## src/rtl/led_pattern_engine_if.sv

```systemverilog
// Control and status bundle for led_pattern_engine: speed/mode/pause in, pattern/tick/mode out.
// Signal names follow the block's external pin names.
interface led_pattern_engine_if #(
    parameter int unsigned N_LED = 8
) ();
    logic [1:0]       Select;
    logic [2:0]       MODE;
    logic             pause;
    logic [N_LED-1:0] LED;
    logic             tick;
    logic [2:0]       mode_o;

    modport master (output Select, MODE, pause, input LED, tick, mode_o);
    modport slave  (input Select, MODE, pause, output LED, tick, mode_o);
endinterface

```

## src/rtl/led_pattern_engine.sv

```systemverilog
// LED pattern generator: prescaled step tick drives one of eight selectable patterns.
// MODE is an asynchronous switch input; it is synchronised before any use.
module led_pattern_engine #(
    parameter int unsigned N_LED    = 8,
    parameter int unsigned BASE_DIV = 1000000
) (
    input  logic                clk,
    input  logic                reset,
    led_pattern_engine_if.slave bus
);
    localparam int unsigned CNT_W = $clog2(BASE_DIV) + 4;
    localparam int unsigned IDX_W = $clog2(N_LED);
    localparam int unsigned K_W   = $clog2(N_LED + 1);
    localparam int unsigned FW    = N_LED + 1;

    function automatic logic [N_LED-1:0] alt_init();
        logic [N_LED-1:0] v;
        v = '0;
        for (int i = 0; i < int'(N_LED); i += 2) v[i] = 1'b1;
        return v;
    endfunction

    localparam logic [N_LED-1:0] ALT_INIT = alt_init();

    logic [2:0]       r_mode_s1, r_mode_s2, r_mode;
    logic [1:0]       r_sel;
    logic [CNT_W-1:0] r_cnt;
    logic [N_LED-1:0] r_led;
    logic             r_tick;
    logic [IDX_W-1:0] r_idx;
    logic             r_dir;
    logic [K_W-1:0]   r_k;

    logic [2:0]       w_mode_nxt;
    logic [1:0]       w_sel_nxt;
    logic [CNT_W-1:0] w_cnt_nxt, w_term;
    logic [N_LED-1:0] w_led_nxt, w_init, w_fill;
    logic             w_tick_nxt, w_dir_nxt, w_dir_step;
    logic [IDX_W-1:0] w_idx_nxt, w_idx_step;
    logic [K_W-1:0]   w_k_nxt, w_k_step;

    assign w_term = (CNT_W'(BASE_DIV) << r_sel) - CNT_W'(1);

    // Starting pattern for the mode about to be loaded
    always_comb begin
        w_init = '0;
        case (r_mode_s2)
            3'd1:    w_init = N_LED'(1);
            3'd2:    w_init = {1'b1, {(N_LED-1){1'b0}}};
            3'd3:    w_init = N_LED'(1);
            3'd5:    w_init = '1;
            3'd6:    w_init = ALT_INIT;
            default: w_init = '0;
        endcase
    end

    // Ping-pong bounces at both ends so each endpoint is shown once per pass
    always_comb begin
        w_idx_step = r_idx;
        w_dir_step = r_dir;
        if (!r_dir) begin
            if (r_idx == IDX_W'(N_LED - 1)) begin
                w_dir_step = 1'b1;
                w_idx_step = IDX_W'(N_LED - 2);
            end else begin
                w_idx_step = r_idx + IDX_W'(1);
            end
        end else begin
            if (r_idx == '0) begin
                w_dir_step = 1'b0;
                w_idx_step = IDX_W'(1);
            end else begin
                w_idx_step = r_idx - IDX_W'(1);
            end
        end
    end

    assign w_k_step = (r_k == K_W'(N_LED)) ? '0 : r_k + K_W'(1);
    assign w_fill   = N_LED'((FW'(1) << w_k_step) - FW'(1));

    // Next state: mode load beats pause, pause beats Select restart and tick
    always_comb begin
        w_mode_nxt = r_mode;
        w_sel_nxt  = r_sel;
        w_cnt_nxt  = r_cnt;
        w_led_nxt  = r_led;
        w_tick_nxt = 1'b0;
        w_idx_nxt  = r_idx;
        w_dir_nxt  = r_dir;
        w_k_nxt    = r_k;
        if (r_mode_s2 != r_mode) begin
            w_mode_nxt = r_mode_s2;
            w_sel_nxt  = bus.Select;
            w_cnt_nxt  = '0;
            w_led_nxt  = w_init;
            w_idx_nxt  = '0;
            w_dir_nxt  = 1'b0;
            w_k_nxt    = '0;
        end else if (!bus.pause) begin
            w_sel_nxt = bus.Select;
            if (bus.Select != r_sel) begin
                w_cnt_nxt = '0;
            end else if (r_cnt == w_term) begin
                w_cnt_nxt  = '0;
                w_tick_nxt = 1'b1;
                case (r_mode)
                    3'd1: w_led_nxt = {r_led[N_LED-2:0], r_led[N_LED-1]};
                    3'd2: w_led_nxt = {r_led[0], r_led[N_LED-1:1]};
                    3'd3: begin
                        w_idx_nxt = w_idx_step;
                        w_dir_nxt = w_dir_step;
                        w_led_nxt = N_LED'(1) << w_idx_step;
                    end
                    3'd4: begin
                        w_k_nxt   = w_k_step;
                        w_led_nxt = w_fill;
                    end
                    3'd5, 3'd6: w_led_nxt = ~r_led;
                    3'd7: w_led_nxt = r_led + N_LED'(1);
                    default: w_led_nxt = '0;
                endcase
            end else begin
                w_cnt_nxt = r_cnt + CNT_W'(1);
            end
        end
    end

    always_ff @(posedge clk or negedge reset) begin
        if (!reset) begin
            r_mode_s1 <= '0;
            r_mode_s2 <= '0;
            r_mode    <= '0;
            r_sel     <= '0;
            r_cnt     <= '0;
            r_led     <= '0;
            r_tick    <= 1'b0;
            r_idx     <= '0;
            r_dir     <= 1'b0;
            r_k       <= '0;
        end else begin
            r_mode_s1 <= bus.MODE;
            r_mode_s2 <= r_mode_s1;
            r_mode    <= w_mode_nxt;
            r_sel     <= w_sel_nxt;
            r_cnt     <= w_cnt_nxt;
            r_led     <= w_led_nxt;
            r_tick    <= w_tick_nxt;
            r_idx     <= w_idx_nxt;
            r_dir     <= w_dir_nxt;
            r_k       <= w_k_nxt;
        end
    end

    assign bus.LED    = r_led;
    assign bus.tick   = r_tick;
    assign bus.mode_o = r_mode;
endmodule

```

## src/flat_wrapper.sv

```systemverilog
// flat-port wrapper written by rule: the top's interface ports become plain ports
module led_pattern_engine_flat 
#(
    parameter int unsigned N_LED    = 8,
    parameter int unsigned BASE_DIV = 1000000
)
  (clk, reset, bus_Select, bus_MODE, bus_pause, bus_LED, bus_tick, bus_mode_o);
  led_pattern_engine_if #(.N_LED(N_LED)) bus_i ();
  input  logic clk;
  input  logic reset;
  input wire logic [$bits(bus_i.Select)-1:0] bus_Select;
  input wire logic [$bits(bus_i.MODE)-1:0] bus_MODE;
  input wire logic [$bits(bus_i.pause)-1:0] bus_pause;
  output wire logic [$bits(bus_i.LED)-1:0] bus_LED;
  output wire logic [$bits(bus_i.tick)-1:0] bus_tick;
  output wire logic [$bits(bus_i.mode_o)-1:0] bus_mode_o;
  assign bus_i.Select = bus_Select;
  assign bus_i.MODE = bus_MODE;
  assign bus_i.pause = bus_pause;
  assign bus_LED = bus_i.LED;
  assign bus_tick = bus_i.tick;
  assign bus_mode_o = bus_i.mode_o;
  led_pattern_engine #(.N_LED(N_LED), .BASE_DIV(BASE_DIV)) u_core (.clk(clk), .reset(reset), .bus(bus_i));
endmodule
```

## config.mk

```make
export PLATFORM = asap7
export DESIGN_NAME = led_pattern_engine_flat
export DESIGN_NICKNAME = d
export VERILOG_FILES = /design/src/rtl/led_pattern_engine_if.sv /design/src/rtl/led_pattern_engine.sv /design/src/flat_wrapper.sv
export SDC_FILE = /design/constraint.sdc
export NUM_CORES = 1
export LEC_CHECK = 0
export BUFFER_PORTS_ARGS = -buffer_cell BUFx4_ASAP7_75t_R
export CAP_MARGIN = 20
export CORE_AREA = 1.2 1.2 9.1 12.4
export CORNER = WC
export CTS_CLUSTER_DIAMETER = 5
export DETAILED_ROUTE_END_ITERATION = 6
export DIE_AREA = 0 0 10.3 13.6
export GPL_ROUTABILITY_DRIVEN = 0
export HOLD_SLACK_MARGIN = 8.0
export PLACE_DENSITY_LB_ADDON = 0.12
export RECOVER_POWER = 50
export REMOVE_ABC_BUFFERS = 1
export SLEW_MARGIN = 0
export SYNTH_ARGS = -nofsm -noshare
export SYNTH_HDL_FRONTEND = slang
export SYNTH_SLANG_ARGS = --single-unit
```

## constraint.sdc

```tcl
# times in ps, capacitances in fF
create_clock -name clk -period 620 [get_ports clk]
set_clock_uncertainty 20 [all_clocks]
set_input_delay 62 -clock clk [delete_from_list [all_inputs] [get_ports clk]]
set_output_delay 62 -clock clk [all_outputs]
set_load 0.5 [all_outputs]
```

==> results.toml, run 1 <==
[outcome]
outcome = "finished, violations left"
violations = "slew limit"

[layout]
regArea_sq_um = 19.71
layoutNonFillerInstCount = 549
fillers = 473
mostFrequentLayoutCells = "DFFASRHQNx1 (52), TIEHIx1 (52), INVx1 (40)"
nets = 476
syn_to_final_growth_pct = 14.93
drive_gt1_share_pct = 30.06
multiInputGateArea_sq_um = 28.85
post-route-util_pct = 70.47
antennaDiodeCount = 0

[grt]
gr-total-overflow = 0
grt_pass1_wl_microns = 1683
grt_max_degree = 53
track_usage_pct = 9.055
grt_pass1_vias = 3617

[drt]
firstDrtPassIters = 4
vias = 3850
vias_per_cell = 7.013
route.m3.wl_microns = 563
wl_m2_microns = 322
ant_nets = 0
wl_m4_microns = 84
wl_per_cell_microns = 1.818
wl_microns = 998
drcViolationCount = 0
drt_iter0_drc = 91
highest_layer = "M5"

[floorplan]
dieArea_sq_um = 140.1
pin_count = 20
core_sq_um = 84.56
rows = 40
initial_utilization_pct = 61.31
die_w_microns = 10.30
die_y_microns = 13.60

[sta]
finalCritPeriodShare_pct = 94.25
setup-tns-final_ps = 0
setup_viol = 0
rsz0062_at_grt = "no"
slew_viol_final = 53
max_freq_mhz = 1711
min_period_ps = 584.3
hold_violations = 0
relSlewSlack_pct = -10.08
whs_ps = 14.75
worst_pin_slew_ps = 352.3

[power_and_ir_drop]
max-vdd-ir-drop_v = 0.001128
powerDensity_nw_per_um2 = 2323
p_leak_uw = 0.5966

[hold_path]
hold_start = "bus_MODE[1]"
hold_class = "in -> reg"

[critical_path]
critical_path_class = "reg -> reg"
crit_family = "simple AND/OR/NAND/NOR gates"
start_kind = "register"
worst_r2r_endpoint = "u_core.r_cnt[23]"
slowest_stage = "DFFASRHQNx1"
r2r_setup_slack_ps = 36
path_cells = "OR5x1 > OR4x1 > OR3x2 > OR2x2 > OR3x1 > XOR2x2 > AND2x4"
crit_path_max_incr_delay_ps = 116
crit_cells = 7
cp_max_fo = 8
critPathRequiredTime_ps = 658
cp_num_buf_inv = 0
cp-end-kind = "register"
r2r-start = "u_core.r_cnt[4]"
critical_path_arrival_ps = 622
crit_start = "u_core.r_cnt[4]"
reg2regPathDepth = 7
crit_path_end = "u_core.r_cnt[23]"

[yosys]
synth_area_sq_um = 51.85
avgSynthCellArea_sq_um = 0.1347
synth-warning-count = 1
yosysSeqAreaShare_pct = 38.02
async_reset_ff_share_pct = 100.0
synth_seq_cells = 52
ys_types = 39
ys.flop_type = "DFFASRHQNx1"
syn_inst = 385

[clock_network]
cts_max_level = 2
cts_tree = "built"
cts-resized-gates = 0
root_buffer = "BUFx4"
cts_hold_buf = 10
cts.sinks = 52
clockBufferDepth = 2
path_clk_slew_ps = 44
worstSkewPairLatency_ps = 85
cts_buffers = 5
post-cts-setup-buffer-count = 0

[placement]
dp_hpwl_microns = 762.5
dp_cells = 530
port-buffer-count = 19

[flow_run]
maxCapViolations = 0
cells in the mapped netlist (10+ instances only):
cell type / count / share of area (%)
BUFx2: 18 / 2.5
OA21x2: 18 / 3.5
OR4x1: 12 / 2.4
OA211x2: 11 / 2.5
INVx1: 40 / 3.4
XNOR2x2: 10 / 3.1
DFFASRHQNx1: 52 / 38
AO21x1: 25 / 4.2
AND3x1: 30 / 5.1
NAND2x1: 26 / 4.4
OR2x2: 16 / 2.7
AND2x2: 14 / 2.4
OR3x1: 27 / 4.6
OAI21x1: 16 / 3.6
routing by layer:
layer / GRT usage (%) / vias up
M1: - / 1469
M2: 18.45 / 2098
M3: 21.05 / 254
M4: 1.469 / 29
M5: 2.662 / 0
M6: 0 / 0
M7: 0 / -
metrics by stage:
step / power, uW / cell area (sq um) / worst slack, ps
2_1_floorplan: 85.43 / 52.59 / 26.90
3_3_place_gp: 96.65 / 57.96 / 54.91
3_5_place_dp: 97.13 / 57.96 / 45.60
4_1_cts: 139.3 / 59.54 / 36.82
5_1_grt: 143.8 / 59.59 / 21.78
6_report: 138.5 / 59.59 / 35.67
state kept, by name (all words and copies together), names as in the netlist:
| name | count |
|---|---|
| u_core.bus.LED | 8 |
| u_core.bus.mode_o | 3 |
| u_core.bus.tick | 1 |
| u_core.r_cnt | 24 |
| u_core.r_dir | 1 |
| u_core.r_idx | 3 |
| u_core.r_k | 4 |
| u_core.r_mode_s1 | 3 |
| u_core.r_mode_s2 | 3 |
| u_core.r_sel | 2 |
where the power goes:
part	total, uW	internal (uW)	switching, uW	leakage [uW]
registers	55.0	51.8	3.12	0.104
clock network	41.9	17.1	24.7	0.0144
logic	41.6	20.1	21.1	0.478
total	138	88.9	48.9	0.597
worst min path at each step:
stage / slack (ps) / to / depth (start not counted)
after global routing: 10 / u_core.r_mode_s1[1] / 3
final: 15 / u_core.r_mode_s1[1] / 3
after floorplan: 14 / u_core.bus.LED[0] / 0
after detailed placement: 48 / u_core.r_mode_s2[2] / 1
after CTS: 11 / u_core.bus.LED[2] / 2
after global placement: 48 / u_core.r_mode_s2[1] / 1
cells by family after synthesis:
kind of cell    after synthesis  share of synthesized area (%)
compound gates              102                          22.47
xor+xnor                     18                          5.596
buf+inv                      60                          6.243
flops                        52                          38.02
other cells                   1                        0.08436
simple gates                152                          27.59
cell type report:
| cell class | instances | area share, % |
|---|---|---|
| Clock inverter | 2 | 0.2936 |
| Tap cell | 80 | 3.915 |
| Tie cell | 52 | 3.817 |
| Timing Repair Buffer | 45 | 6.386 |
| Multi-Input combinational cell | 272 | 48.42 |
| Clock buffer | 6 | 1.150 |
| Sequential cell | 52 | 33.08 |
| Inverter | 40 | 2.936 |
tightest hold or removal path, cell delays in order:
cell	delay, ps
BUFx2	23
BUFx4	37
BUFx2	28
No activity file was read; power rests on OpenSTA's default activity.
==> inputs of run 2 (changes only) <==
--- a/config.mk
+++ b/config.mk
@@ -7,11 +7,11 @@
 export LEC_CHECK = 0
 export BUFFER_PORTS_ARGS = -buffer_cell BUFx4_ASAP7_75t_R
 export CAP_MARGIN = 20
-export CORE_AREA = 1.2 1.2 9.1 12.4
+export CORE_AREA = 1.2 1.2 12.3 9.2
 export CORNER = WC
 export CTS_CLUSTER_DIAMETER = 5
 export DETAILED_ROUTE_END_ITERATION = 6
-export DIE_AREA = 0 0 10.3 13.6
+export DIE_AREA = 0 0 13.5 10.4
 export GPL_ROUTABILITY_DRIVEN = 0
 export HOLD_SLACK_MARGIN = 8.0
 export PLACE_DENSITY_LB_ADDON = 0.12
==> constraint.sdc (replaced) <==
# times in ps, capacitances in fF
create_clock -name clk -period 576 [get_ports clk]
set_clock_uncertainty 20 [all_clocks]
set_input_delay 57.6 -clock clk [delete_from_list [all_inputs] [get_ports clk]]
set_output_delay 57.6 -clock clk [all_outputs]
set_load 0.5 [all_outputs]
==> results.toml, run 2 (synthesized netlist as in run 1, its figures left out) <==
[sta]
relSlewSlack_pct = 4.681
hold_violations = 0
rsz0062_at_grt = "no"
worst_pin_slew_ps = 305.0
setup_viol = 0
max_freq_mhz = 1798
min_period_ps = 556.1
finalCritPeriodShare_pct = 96.54
setup-tns-final_ps = 0
slew_viol_final = 0

[placement]
dp_hpwl_microns = 820.7
dp_cells = 518
port-buffer-count = 19
placed_area_sq_um = 58.06

[floorplan]
initial_utilization_pct = 60.11
die_w_microns = 13.50
rows = 29
die_y_microns = 10.40
pin_count = 20
dieArea_sq_um = 140.4
core_sq_um = 86.26

[hold_path]
hold_start = "bus_pause"
hold_end = "u_core.r_cnt[0]"
holdPathStages = 4
hold_class = "in -> reg"

[layout]
post-route-util_pct = 69.96
antennaDiodeCount = 0
syn_to_final_growth_pct = 16.40
drive_gt1_share_pct = 32.65
fin_area_sq_um = 60.35
largest_reg_flops = 24
fillers = 477
mostFrequentLayoutCells = "DFFASRHQNx1 (52), TIEHIx1 (52), BUFx2 (44)"
regArea_sq_um = 19.71
nets = 494
top_register = "u_core.r_cnt"
multiInputGateArea_sq_um = 28.85
layoutNonFillerInstCount = 545

[critical_path]
crit_family = "simple AND/OR/NAND/NOR gates"
critical_path_arrival_ps = 600
r2r-start = "u_core.r_cnt[0]"
path_cells = "OR5x1 > OR4x1 > OR3x2 > OR2x2 > OR3x1 > XOR2x2 > AND2x4"
worst_r2r_endpoint = "u_core.r_cnt[23]"
start_kind = "register"
reg2regPathDepth = 7
critPathRequiredTime_ps = 620
crit_path_max_incr_delay_ps = 100
cp_num_buf_inv = 0
cp_max_fo = 7
r2r_setup_slack_ps = 20
cp-end-kind = "register"
slowest_stage = "DFFASRHQNx1"
critical_path_class = "reg -> reg"

[drt]
drt_iter0_drc = 118
firstDrtPassIters = 4
wl_microns = 1085
vias = 4037
ant_nets = 0
wl_per_cell_microns = 1.991
drcViolationCount = 0
vias_per_cell = 7.407

[grt]
track_usage_pct = 9.629
grt_max_degree = 46
grt_pass1_vias = 3516
gr-total-overflow = 0
grt_pass1_wl_microns = 1762

[clock_network]
cts_tree = "built"
cts.sinks = 52
cts_buffers = 5
cts_max_level = 2
worstSkewPairLatency_ps = 86
path_clk_slew_ps = 46
clockBufferDepth = 2
cts-resized-gates = 0
root_buffer = "BUFx4"

[power_and_ir_drop]
powerDensity_nw_per_um2 = 2554
max-vdd-ir-drop_v = 0.001552
total_power_uw = 154.1
p_leak_uw = 0.6231

[outcome]
outcome = "finished clean"

[flow_run]
maxCapViolations = 0
-- run 2: changes by cell type in the layout (fill, tap and decap cells not counted) --
cell / before / now
INVx3: 1 / 0
BUFx2: 27 / 44
BUFx3: 0 / 1
INVx6: 0 / 1
BUFx8: 1 / 0
BUFx10: 0 / 1
-- run 2: layout make-up --
class / instances / area share [%]
timing repair buffer: 63 / 8.504
inverter: 40 / 2.899
sequential: 52 / 32.66
tie: 52 / 3.769
multi-input combinational: 272 / 47.81
clock inverter: 2 / 0.3624
tap: 58 / 2.803
clock buffer: 6 / 1.184
-- run 2: worst max-delay path by stage --
stage	from	end	slack (ps)	cells after the start
floorplan	u_core.bus.mode_o[2]	u_core.r_cnt[23]	-17	7
global placement	u_core.r_cnt[0]	u_core.r_cnt[23]	28	7
detailed placement	u_core.r_cnt[0]	u_core.r_cnt[23]	19	7
CTS	u_core.r_cnt[0]	u_core.r_cnt[23]	16	7
global route	u_core.r_cnt[0]	u_core.r_cnt[23]	4	7
finish	u_core.r_cnt[0]	u_core.r_cnt[23]	20	7
-- run 2: what timing repair did --
item,CTS,global route
endpoints found under the hold margin,58,2
hold buffers,15,2
setup buffers,0,2
endpoints found under the setup margin,0,1
-- run 2: metrics by stage --
| stage | setup WS [ps] | hold WS [ps] |
|---|---|---|
| global route | 4.477 | 20.90 |
| finish | 19.95 | 24.59 |
| global placement | 28.20 | 47.81 |
| CTS | 16.38 | 8.156 |
| detailed placement | 18.98 | 47.93 |
| floorplan | -17.10 | 9.352 |
-- run 2: power by group --
part           total (uW)  internal [uW]  switching [uW]
Sequential           59.0           55.7            3.15
Combinational        47.0           22.5            24.1
Clock                48.1           20.1            28.0
Total                 154           98.3            55.2
-- run 2: worst min-delay path, cell delays in order --
cell and delay [ps]:
BUFx2 19, BUFx4 38, OR4x1 27, AOI21x1 16
-- run 2: metal layers --
metal  track usage [%]  up-vias  wire length [microns]
M2               26.29     2213                    435
M5               1.425        0                     14
M4               2.833       18                    154
M3               16.88      300                    481
M6                   0        0                      0
M1                   -     1506                      -
M7                   0        -                      0
==> inputs of run 3 (changes only) <==
--- a/config.mk
+++ b/config.mk
@@ -17,6 +17,7 @@
 export PLACE_DENSITY_LB_ADDON = 0.12
 export RECOVER_POWER = 50
 export REMOVE_ABC_BUFFERS = 1
+export SETUP_SLACK_MARGIN = 20.0
 export SLEW_MARGIN = 0
 export SYNTH_ARGS = -nofsm -noshare
 export SYNTH_HDL_FRONTEND = slang
==> constraint.sdc (replaced) <==
# times in ps, capacitances in fF
create_clock -name clk -period 550 [get_ports clk]
set_clock_uncertainty 20 [all_clocks]
set_input_delay 55 -clock clk [delete_from_list [all_inputs] [get_ports clk]]
set_output_delay 55 -clock clk [all_outputs]
set_load 0.5 [all_outputs]
==> results.toml, run 3 (synthesized netlist as in run 1, its figures left out) <==
[clock_network]
path_clk_slew_ps = 41
cts_tree = "built"
worstSkewPairLatency_ps = 86
cts_max_level = 2
root_buffer = "BUFx4"
cts.sinks = 52
clockBufferDepth = 2
cts_buffers = 5

[drt]
vias_per_cell = 7.473
ant_nets = 0
vias = 4222
wl_per_cell_microns = 2.028
drt_iter0_drc = 134
firstDrtPassIters = 4
drcViolationCount = 0
wl_microns = 1146

[floorplan]
core_sq_um = 86.26
die_y_microns = 10.40
rows = 29
dieArea_sq_um = 140.4
initial_utilization_pct = 60.11
die_w_microns = 13.50
pin_count = 20

[placement]
dp_hpwl_microns = 846.1
dp_cells = 529
port-buffer-count = 19
dp_worst_setup_slack_ps = 7.374

[sta]
hold_violations = 0
finalWorstSetupSlack_ps = 14.64
setup_viol = 0
setup-tns-final_ps = 0
worst_pin_slew_ps = 259.8
slew_viol_final = 0
max_freq_mhz = 1868
relSlewSlack_pct = 18.82
finalCritPeriodShare_pct = 97.34
rsz0062_at_grt = "yes"
min_period_ps = 535.4

[power_and_ir_drop]
max-vdd-ir-drop_v = 0.001575
powerDensity_nw_per_um2 = 2612
p_leak_uw = 0.6553

[layout]
antennaDiodeCount = 0
syn_to_final_growth_pct = 19.63
fillers = 487
drive_gt1_share_pct = 35.50
layout.cells.most_common = "BUFx2"
regArea_sq_um = 19.71
largest_reg_flops = 24
layoutNonFillerInstCount = 565
nets = 514
mostFrequentLayoutCells = "BUFx2 (57), DFFASRHQNx1 (52), TIEHIx1 (52)"
post-route-util_pct = 71.91
multiInputGateArea_sq_um = 29.12
top_register = "u_core.r_cnt"

[grt]
grt_pass1_wl_microns = 1812
gr-max-usage-layer = "M2"
use_m3_pct = 16.96
use_m2_pct = 26.60
grt_pass1_vias = 3669
gr-total-overflow = 0
track_usage_pct = 9.840
m4_usage_pct = 3.683
grt_max_degree = 38

[critical_path]
cp-end-kind = "register"
start_kind = "register"
critical_path_arrival_ps = 574
cp_max_fo = 7
critical_path_class = "reg -> reg"
critPathRequiredTime_ps = 589

[hold_path]
hold_class = "in -> reg"

[flow_run]
maxCapViolations = 0

[outcome]
outcome = "finished clean"
## run 3: changes by cell type in the layout (fill, tap and decap cells not counted), sizes merged
| cell | delta |
|---|---|
| OA21 | +2 |
| BUF | +18 |
## run 3: critical path: stages, from the launching register on
cell and delay, ps:
DFFASRHQNx1 98, OR5x1 83, OR4x1 61, OR3x2 70, OR2x2 44, OR3x1 52
XOR2x2 55, AND2x4 27
## run 3: where the power goes
group,internal (uW),switching (uW),total [uW]
Sequential,58.4,2.72,61.2
Clock,20.3,27.9,48.2
Combinational,25.0,27.1,52.6
## run 3: path summary, 6_finish.rpt
kind,from,endpoint,slack [ps],cells after the start
setup / recovery,u_core.r_cnt[0],u_core.r_cnt[23],15,7
hold / removal,bus_pause,u_core.r_cnt[0],26,4
setup reg to reg,u_core.r_cnt[0],u_core.r_cnt[23],15,7
hold reg to reg,u_core.r_mode_s1[2],u_core.r_mode_s2[2],42,1
max in group asynchronous,reset,u_core.r_cnt[18],317,4
min in group asynchronous,reset,u_core.bus.LED[1],36,3
## run 3: metrics by stage
stage | hold WS, ps | area [sq um] | total power, uW
floorplan | 6.752 | 52.59 | 96.23
detailed placement | 49.08 | 58.89 | 111.6
CTS | 14.27 | 61.47 | 161.3
global placement | 48.12 | 58.89 | 111.4
global route | 26.04 | 62.02 | 167.1
finish | 26.20 | 62.02 | 162.0
## run 3: area by class of cell
| class | instances | share of cell area [%] |
|---|---|---|
| clock buffers | 6 | 1.152 |
| clock inverters | 2 | 0.2586 |
| inverters | 40 | 2.821 |
| multi-input cells | 274 | 46.94 |
| flip-flops and latches | 52 | 31.78 |
| well taps | 58 | 2.727 |
| tie cells | 52 | 3.667 |
| repair buffers | 81 | 10.65 |
## run 3: what timing repair did
action	CTS	global route
pin swaps	5	4
endpoints found under the hold margin	58	0
setup buffers	4	5
endpoints found under the setup margin	29	19
gates resized for setup	0	4
hold buffers	17	0
cloned	1	1
## run 3: layer usage
layer,wire [microns],vias up
M4,210,18
M5,12,0
M7,0,-
M6,0,0
M3,496,364
M2,425,2290
M1,-,1550
